### config.mk
export PLATFORM = asap7
export DESIGN_NAME = cache_mem_arbiter
export DESIGN_NICKNAME = d
export VERILOG_FILES = /design/src/rtl/cache_mem_arbiter.sv
export SDC_FILE = /design/constraint.sdc
export NUM_CORES = 1
export LEC_CHECK = 0
export BUFFER_PORTS_ARGS = -buffer_cell BUFx2_ASAP7_75t_R
export CELL_PAD_IN_SITES_DETAIL_PLACEMENT = 0
export CELL_PAD_IN_SITES_GLOBAL_PLACEMENT = 1
export CORE_AREA = 1.5 1.5 45.3 45.5
export CORNER = WC
export CTS_CLUSTER_SIZE = 12
export DETAILED_ROUTE_END_ITERATION = 10
export DIE_AREA = 0 0 46.8 47
export PLACE_DENSITY = 0.43
export SETUP_SLACK_MARGIN = 40.0
export SKIP_CTS_REPAIR_TIMING = 1
export SLEW_MARGIN = 30
export SYNTH_ARGS = -nofsm -noshare
export SYNTH_HDL_FRONTEND = slang
export SYNTH_SLANG_ARGS = --single-unit
### constraint.sdc
# times in ps, capacitances in fF
create_clock -name clk -period 1855 [get_ports clk]
set_input_delay 371 -clock clk [delete_from_list [all_inputs] [get_ports clk]]
set_output_delay 371 -clock clk [all_outputs]
set_load 2 [all_outputs]
### src/rtl/cache_mem_arbiter.sv
// ----------------------------------------------------------------------------
// cache_mem_arbiter
//
// Shares one physical-memory line port between the instruction cache (miss
// fill) and the data cache (miss fill or dirty writeback). One requester is
// granted at a time. Its address, write line and operation are latched on the
// grant edge. The pmem handshake then runs from those latched copies, so the
// granted cache may change its inputs freely while the transfer is in flight.
// The completion is routed back only to the side that owns the grant.
//
// Ports
//   clk, rst                 clock and asynchronous active-high reset
//   i_read, i_addr           icache line read request (held until i_resp)
//   i_rdata, i_resp          icache line data, qualified by a 1-cycle i_resp
//   d_read, d_write, d_addr  dcache line request (held until d_resp)
//   d_wdata                  dcache writeback line
//   d_rdata, d_resp          dcache line data, qualified by a 1-cycle d_resp
//   pmem_read, pmem_write    registered memory strobes (at most one high)
//   pmem_addr, pmem_wdata    latched address / write line of the granted side
//   pmem_rdata, pmem_resp    memory read line and 1-cycle completion pulse
// ----------------------------------------------------------------------------
module cache_mem_arbiter #(
    parameter int ADDR_W = 32,
    parameter int LINE_W = 256
) (
    input  logic              clk,
    input  logic              rst,

    input  logic              i_read,
    input  logic [ADDR_W-1:0] i_addr,
    output logic [LINE_W-1:0] i_rdata,
    output logic              i_resp,

    input  logic              d_read,
    input  logic              d_write,
    input  logic [ADDR_W-1:0] d_addr,
    input  logic [LINE_W-1:0] d_wdata,
    output logic [LINE_W-1:0] d_rdata,
    output logic              d_resp,

    output logic              pmem_read,
    output logic              pmem_write,
    output logic [ADDR_W-1:0] pmem_addr,
    output logic [LINE_W-1:0] pmem_wdata,
    input  logic [LINE_W-1:0] pmem_rdata,
    input  logic              pmem_resp
);

    typedef enum logic [1:0] {
        IDLE   = 2'd0,
        I_BUSY = 2'd1,
        D_BUSY = 2'd2,
        HOLD   = 2'd3
    } state_t;

    typedef enum logic {
        GRANT_I = 1'b0,
        GRANT_D = 1'b1
    } grant_t;

    state_t            state_q, state_d;
    grant_t            last_grant_q, last_grant_d;
    logic [ADDR_W-1:0] addr_q, addr_d;
    logic [LINE_W-1:0] wdata_q, wdata_d;
    logic              read_q, read_d;
    logic              write_q, write_d;

    logic              d_req;
    logic              pick_d;

    // Next-state and grant logic. When both sides request together in IDLE,
    // the side that was not served last wins. last_grant resets to I, so the
    // data cache wins the very first contention after reset.
    always_comb begin
        state_d      = state_q;
        last_grant_d = last_grant_q;
        addr_d       = addr_q;
        wdata_d      = wdata_q;
        read_d       = read_q;
        write_d      = write_q;

        d_req  = d_read | d_write;
        pick_d = d_req & (~i_read | (last_grant_q == GRANT_I));

        unique case (state_q)
            IDLE: begin
                if (pick_d) begin
                    // A simultaneous read+write from the dcache is a writeback;
                    // the write takes priority and no read strobe is issued.
                    state_d = D_BUSY;
                    addr_d  = d_addr;
                    wdata_d = d_wdata;
                    write_d = d_write;
                    read_d  = ~d_write;
                end else if (i_read) begin
                    state_d = I_BUSY;
                    addr_d  = i_addr;
                    read_d  = 1'b1;
                    write_d = 1'b0;
                end
            end

            I_BUSY: begin
                if (pmem_resp) begin
                    state_d      = HOLD;
                    read_d       = 1'b0;
                    write_d      = 1'b0;
                    last_grant_d = GRANT_I;
                end
            end

            D_BUSY: begin
                if (pmem_resp) begin
                    state_d      = HOLD;
                    read_d       = 1'b0;
                    write_d      = 1'b0;
                    last_grant_d = GRANT_D;
                end
            end

            // One dead cycle so the served cache can drop its request before
            // the arbiter looks at the request lines again.
            HOLD: begin
                state_d = IDLE;
            end

            default: begin
                state_d = IDLE;
                read_d  = 1'b0;
                write_d = 1'b0;
            end
        endcase
    end

    // All arbiter state. Reset is asynchronous so the strobes fall the moment
    // rst rises; any memory transaction in flight is simply abandoned.
    always_ff @(posedge clk or posedge rst) begin
        if (rst) begin
            state_q      <= IDLE;
            last_grant_q <= GRANT_I;
            addr_q       <= '0;
            wdata_q      <= '0;
            read_q       <= 1'b0;
            write_q      <= 1'b0;
        end else begin
            state_q      <= state_d;
            last_grant_q <= last_grant_d;
            addr_q       <= addr_d;
            wdata_q      <= wdata_d;
            read_q       <= read_d;
            write_q      <= write_d;
        end
    end

    assign pmem_read  = read_q;
    assign pmem_write = write_q;
    assign pmem_addr  = addr_q;
    assign pmem_wdata = wdata_q;

    // Read data is broadcast to both caches; only the resp pulse qualifies it.
    assign i_rdata = pmem_rdata;
    assign d_rdata = pmem_rdata;

    // Responses are combinational from pmem_resp so the cache sees completion
    // in the same cycle. Gating on the busy state discards stray pmem_resp
    // pulses in IDLE/HOLD, and reset drops them at once via state_q.
    assign i_resp = (state_q == I_BUSY) & pmem_resp;
    assign d_resp = (state_q == D_BUSY) & pmem_resp;

endmodule

==> results of run 1 <==
worst reg2reg max path, stage delays in order, from the launching register on:
cell and delay (ps):
DFFASRHQNx1 119, INVx1 34, AO221x2 75, BUFx6f 49, BUFx2 108, BUFx6f 119, OA21x2 93
cell usage after synthesis, drive strengths merged:
cell type / count
AND2: 1
AND3: 3
AO21: 5
AO22: 1
AO221: 1
AO32: 1
AOI21: 32
AOI211: 32
BUF: 592
DFFASRHQN: 293
INV: 299
NAND2: 258
OA21: 258
OA211: 33
OAI21: 3
OR2: 1
OR3: 1
TIEHI: 1
cells by family after synthesis:
logic type | after synthesis
and+or+nand+nor | 264
other | 1
AOI/OAI and AO/OA | 366
DFF | 293
buffers and inverters | 891
per-stage QoR:
step | util, % | instance area, sq um | instances
finish | 14.49 | 277.3 | 2607
global route | 14.49 | 277.3 | 2607
CTS | 14.30 | 273.5 | 2594
detailed placement | 13.62 | 260.6 | 2560
global placement | 13.57 | 259.6 | 2556
floorplan | - | 246.7 | 2107
registers in the layout, summed over array words and instances, names as in the netlist:
name,flops
state_q,2
pmem_addr,32
pmem_wdata,256
pmem_write,1
pmem_read,1
last_grant_q,1
power by group through the flow:
stage	clock network, mW	registers (mW)	logic [mW]
2_1_floorplan	0	0.316	0.300
3_3_place_gp	0	0.324	0.401
3_5_place_dp	0	0.322	0.405
4_1_cts	0.192	0.321	0.406
5_1_grt	0.197	0.326	0.432
6_report	0.185	0.320	0.400
layer usage:
metal	global-route usage, %	vias to the layer above	wire [um]
M7	0	-	2
M6	2.925	22	550
M5	2.537	458	952
M4	7.585	813	2695
M3	7.187	1213	3206
M2	10.52	8429	3652
M1	-	5466	-
cell usage in the layout (no fill, tap or decap), types with 4 or more instances in the layout:
cell,n
AOI211x1,32
OA211x2,33
AO21x1,5
OA21x2,258
AOI21x1,32
NAND2x1,258
BUFx2,625
INVx1,297
TIEHIx1,293
DFFASRHQNx1,293
BUFx6f,8
BUFx24,26
BUFx5,4
BUFx16f,14
worst paths after layout:
path                                    start         endpoint  slack [ps]  cells past startpoint
worst max-delay path                pmem_resp           i_resp         982                      3
worst min-delay path            pmem_addr[23]    pmem_addr[23]          83                      1
worst max register to register   last_grant_q  pmem_wdata[158]        1225                      6
worst min register to register  pmem_addr[23]    pmem_addr[23]          83                      1
max in group asynchronous                 rst  pmem_wdata[218]        1216                      8
min in group asynchronous                 rst  pmem_wdata[124]         265                      2
layout make-up:
cell class                      instances  share of cell area (%)
Sequential cell                       293                   40.06
Multi-Input combinational cell        630                   23.01
Timing Repair Buffer                  652                   18.65
Inverter                              299                   4.738
Clock buffer                           34                   4.654
Tie cell                              293                   4.622
Tap cell                              406                   4.270
==> reports/results.tsv, run 1 <==
metric	value	unit
adder-cell share of the synthesized area	0	%
Clock power frac	20.5	%
Int Power	584.6	uW
final WL	11060	um
Antenna Nets Post-Route	0	
post-synth cell types	22	
post-synth top area cell	DFFASRHQNx1	
port bufs	617	
worst setup margin	982.0	ps
Setup TNS Final	0	ps
WHS	83.42	ps
Syn Inst Count	1815	
Worst path slowest cell	AND3x1	
drt first pass iters	4	
sequential share of power	35.3	%
Via Count	16400	
area grow syn2layout	18.55	%
Max FO, Critical Path	4	
via/cell ratio	6.291	
largest net degree at the start of global routing	82	
post-synthesis compound-gate area fraction	17.40	%
root buffer cell	BUFx16f	
core area	1913	sq um
Period minus WS final	873.0	ps
relative slew slack	28.61	%
Slew @ Worst Pin	228.4	ps
DRC violations left	0	
Max-cap violations	0	
CTS tree	built	
status	finished clean	
Comb power frac	44.2	%
XOR/XNOR share of the synthesized area	0	%
Reg clk slew, reported paths	19	ps
DP HPWL	9058	um
Initial Util	12.23	%
Worst setup EP type	output port	
WL/cell	4.242	um
first-pass GRT wire length	14090	um
total power draw	904.6	uW
final worst-path cycle share	47.06	%
Crit Path Class	in2out	
switching portion of total power	35.10	%
pre-CTS setup slack	947.9	ps
Max stage delay on crit path	53	ps
CP top delay family	buffers and inverters	
# rows	162	
f_max	1145	MHz
P per Cell Area	3262	nW/um^2
Worst Hold Class	reg2reg	
pins over their slew limit	0	
yosys warns	1	
vias in the first global route	14650	
Num CTS Buffers	28	
Top cell by count, worst path	BUFx2	
Pleak	2539	nW
die height	47	um
crit path launch type	primary input	
CTS H-tree depth	1	
DR iter-0 viols	269	
# diodes	0	
share of layout cells above drive strength 1	44.62	%
clock skew	10.55	ps
Overflow after GRT	0	
mapped cell area	233.9	sq um
Final setup viols	0	
Synth top area share	47.49	%
die area	2200	sq um
largest family of logic cells by synthesized area	buffers and inverters	
fin nets	2779	
sequential element share of the synthesized area	47.49	%
area share of and/or/nand/nor cells after synthesis	9.874	%
Buffers & Inverters on Critical Path	2	
clk buf depth	3	
footprint of the multi-input gates	63.80	sq um
worst-skew pair later-pin latency	120	ps
area of all sequential standard cells	111.1	sq um
Synth area leaders	DFFASRHQNx1 (47%), BUFx2 (17%), OA21x2 (11%)	
worst vdd ir	672.3	uV
CP Cell Sequence	BUFx2, AND3x1, BUFx2	
GP Congestion	0.5356	
WP data required	1484	ps
flops & latches, synth	293	
total track usage	5.767	%
fillers	7778	
final hold vios	0	
NetSw	317.5	uW
Die X	46.80	um
RSZ-0062 raised after global routing	false	
IO Pins	1386	
Post-Syn Area per Cell	0.1289	sq um
critical path arrival	502	ps
CTS sink count	293	
No activity file was read; power rests on OpenSTA's default activity.
==> run 2, diff against run 1 <==
- ABC_AREA: default -> 1
- CORE_AREA: 1.5 1.5 45.3 45.5 -> 1.5 1.5 46.1 46.3
- DIE_AREA: 0 0 46.8 47 -> 0 0 47.6 47.8
- PLACE_DENSITY: 0.43 -> 0.46
- clock period: 1855 -> 785 ps (I/O delays scaled with it)
==> run 2 against run 1 <==
Routed wire length rose by 3.3%; setup slack got worse by 790 ps; sequential power grew 98%; synthesized cell count grew 18%; synthesized area rose by 17%; flip-flop and latch count unchanged; first-iteration DRC count fell by 3.3%; register-to-register slack got worse by 1000 ps; hold slack worse by 19 ps.
==> reports/results.tsv, run 2 <==
metric	value	unit	change
status	finished clean		unchanged
# rows	165		was 162
Syn Inst Count	2134		was 1815
Synth async-reset ratio	100.0	%	unchanged
Worst Hold Class	in2reg		was reg2reg
switching portion of total power	42.67	%	was 35.10%
Final setup viols	0		unchanged
NetSw	970.3	uW	was 317.5 uW
most frequent cell after synthesis	NAND2x1		was BUFx2
Comb power frac	53.3	%	was 44.2%
IO Pins	1386		unchanged
pins over their slew limit	0		unchanged
CTS H-tree depth	1		unchanged
Worst setup EP type	register		was output port
Via Count	18700		was 16.40k
share of layout cells above drive strength 1	28.50	%	was 44.62%
Synth area leaders	DFFASRHQNx1 (41%), NAND2x1 (18%), NAND3x1 (15%)		was DFFASRHQNx1 (47%), BUFx2 (17%), OA21x2 (11%)
Pleak	2615	nW	was 2539 nW
WL/cell	3.880	um	was 4.242 um
Design Area, Final	317.1	sq um	was 277.3 sq um
Num CTS Buffers	28		unchanged
total track usage	5.751	%	was 5.767%
crit path launch type	register		was primary input
Int Power	1.301	mW	was 584.6 uW
Max-cap violations	0		unchanged
Synth top area share	40.57	%	was 47.49%
sequential element share of the synthesized area	40.57	%	was 47.49%
Slew @ Worst Pin	197.2	ps	was 228.4 ps
wire length on M2	4199	um	was 3652 um
Post-DP Area	303.3	sq um	was 260.6 sq um
Worst path slowest cell	DFFASRHQNx1		was AND3x1
final WL	11420	um	was 11060 um
core area	1985	sq um	was 1913 sq um
worst vdd ir	1783	uV	was 672.3 uV
Clock power frac	18.8	%	was 20.5%
Period minus WS final	598.0	ps	
Buffers & Inverters on Critical Path	3		was 2
area grow syn2layout	15.83	%	was 18.55%
Overflow after GRT	0		unchanged
flops & latches, synth	293		unchanged
largest net degree at the start of global routing	63		was 82
post-synth top area cell	DFFASRHQNx1		unchanged
Die X	47.60	um	was 46.80 um
drt first pass iters	3		was 4
clock skew	15.81	ps	was 10.55 ps
fillers	8182		was 7778
Reg clk slew, reported paths	19	ps	about the same
final cell count without fillers	2943		was 2607
Placed Instances	2906		was 2560
fin nets	3109		was 2779
P per Cell Area	7170	nW/um^2	was 3262 nW/um^2
CTS sink count	293		unchanged
Max FO, Critical Path	40		was 4
Crit Path Class	reg2reg		was in2out
Antenna Nets Post-Route	0		unchanged
via/cell ratio	6.354		was 6.291
final hold vios	0		unchanged
post-synth cell types	19		was 22
CP top delay family	simple AND/OR/NAND/NOR gates		was buffers and inverters
die area	2275	sq um	was 2200 sq um
vias in the first global route	16570		was 14.65k
M4 Wirelength	2093	um	was 2695 um
WP data required	867	ps	was 1484 ps
most frequent cells in the layout	BUFx2 (651), NAND2x1 (553), INVx1 (297)		was BUFx2 (625), INVx1 (297), DFFASRHQNx1 (293), TIEHIx1 (293)
final worst-path cycle share	76.18	%	
CTS tree	built		unchanged
commonest cells in the netlist	NAND2x1 (553), BUFx2 (546), INVx1 (298)		was BUFx2 (531), INVx1 (299), DFFASRHQNx1 (293)
total power draw	2.274	mW	was 904.6 uW
DRC violations left	0		unchanged
WL M3	3770	um	was 3206 um
CP Cell Sequence	NAND2x2, INVx11, NAND2x2, BUFx6f, BUFx5, NAND2x1, NAND2x1		was BUFx2, AND3x1, BUFx2
clk buf depth	3		unchanged
Post-Syn Area per Cell	0.1283	sq um	was 0.1289 sq um
DR iter-0 viols	260		was 269
RSZ-0062 raised after global routing	false		unchanged
critical path arrival	680	ps	was 502 ps
worst-skew pair later-pin latency	124	ps	was 120 ps
f_max	1672	MHz	
die height	47.80	um	was 47 um
Setup TNS Final	0	ps	unchanged
relative slew slack	38.37	%	was 28.61%
yosys warns	1		unchanged
sequential share of power	27.9	%	was 35.3%
max reg flops	256		unchanged
# diodes	0		unchanged
Max stage delay on crit path	130	ps	was 53 ps
DP HPWL	9313	um	was 9058 um
first-pass GRT wire length	14680	um	was 14090 um
mapped cell area	273.8	sq um	was 233.9 sq um
port bufs	617		unchanged
Initial Util	13.79	%	was 12.23%
commonest non-fill, non-tap cell in the layout	BUFx2		unchanged
top_reg_cell synth	DFFASRHQNx1		unchanged
GP Congestion	0.5422		was 0.5356
root buffer cell	BUFx16f		unchanged
[run 2: logic make-up after synthesis]
logic type,Yosys count,share of synthesized area [%]
flops,293,40.57
simple gates,853,34.14
other cells,1,0.01598
compound gates,76,3.227
xor+xnor,1,0.05858
buf+inv,910,21.99
[run 2: per-layer routing]
layer  up-vias  track usage (%)  share of wire, %
M1        6322                -                 -
M2        9862            11.99                37
M3        1251            8.177                33
M4         789            5.348                18
M5         462            2.373               8.5
M6          14            1.974               3.4
M7           -                0            0.0088
[run 2: layout make-up]
cell class	count	area (sq um)	area share, %
Multi-Input combinational cell	930	102.5	32.33
Timing Repair Buffer	681	52.60	16.59
Inverter	300	13.43	4.234
Clock inverter	1	0.07290	0.02299
Tap cell	413	12.04	3.798
Sequential cell	293	111.1	35.03
Tie cell	293	12.82	4.041
Clock buffer	32	12.55	3.959
[run 2: path summary, 6_finish.rpt]
kind / startpoint / endpoint / slack, ps / cells after the start
setup / recovery: state_q[0] / pmem_wdata[124] / 187 / 7
hold / removal: d_addr[29] / pmem_addr[29] / 64 / 3
setup reg to reg: state_q[0] / pmem_wdata[124] / 187 / 7
hold reg to reg: pmem_write / pmem_write / 88 / 1
max in group asynchronous: rst / pmem_wdata[236] / 508 / 3
min in group asynchronous: rst / pmem_wdata[137] / 77 / 2
[run 2: worst register-to-register path, stage by stage, from the launching register on]
cell	delay [ps]
DFFASRHQNx1	130
NAND2x2	74
INVx11	45
NAND2x2	76
BUFx6f	56
BUFx5	93
NAND2x1	59
NAND2x1	23
[run 2: per-stage QoR]
step	hold WS [ps]	utilization (%)	worst slack, ps
floorplan	79.04	-	169.7
global placement	88.69	15.21	146.9
detailed placement	89.33	15.28	142.0
CTS	32.14	15.92	165.9
global route	52.34	15.98	140.5
finish	64.42	15.98	187.0
[run 2: power groups by stage]
stage	Combinational, mW	Sequential [mW]	Clock [mW]
floorplan	0.910	0.638	0
global placement	1.22	0.641	0
detailed placement	1.23	0.641	0
CTS	1.24	0.635	0.442
global route	1.31	0.641	0.454
finish	1.21	0.634	0.427
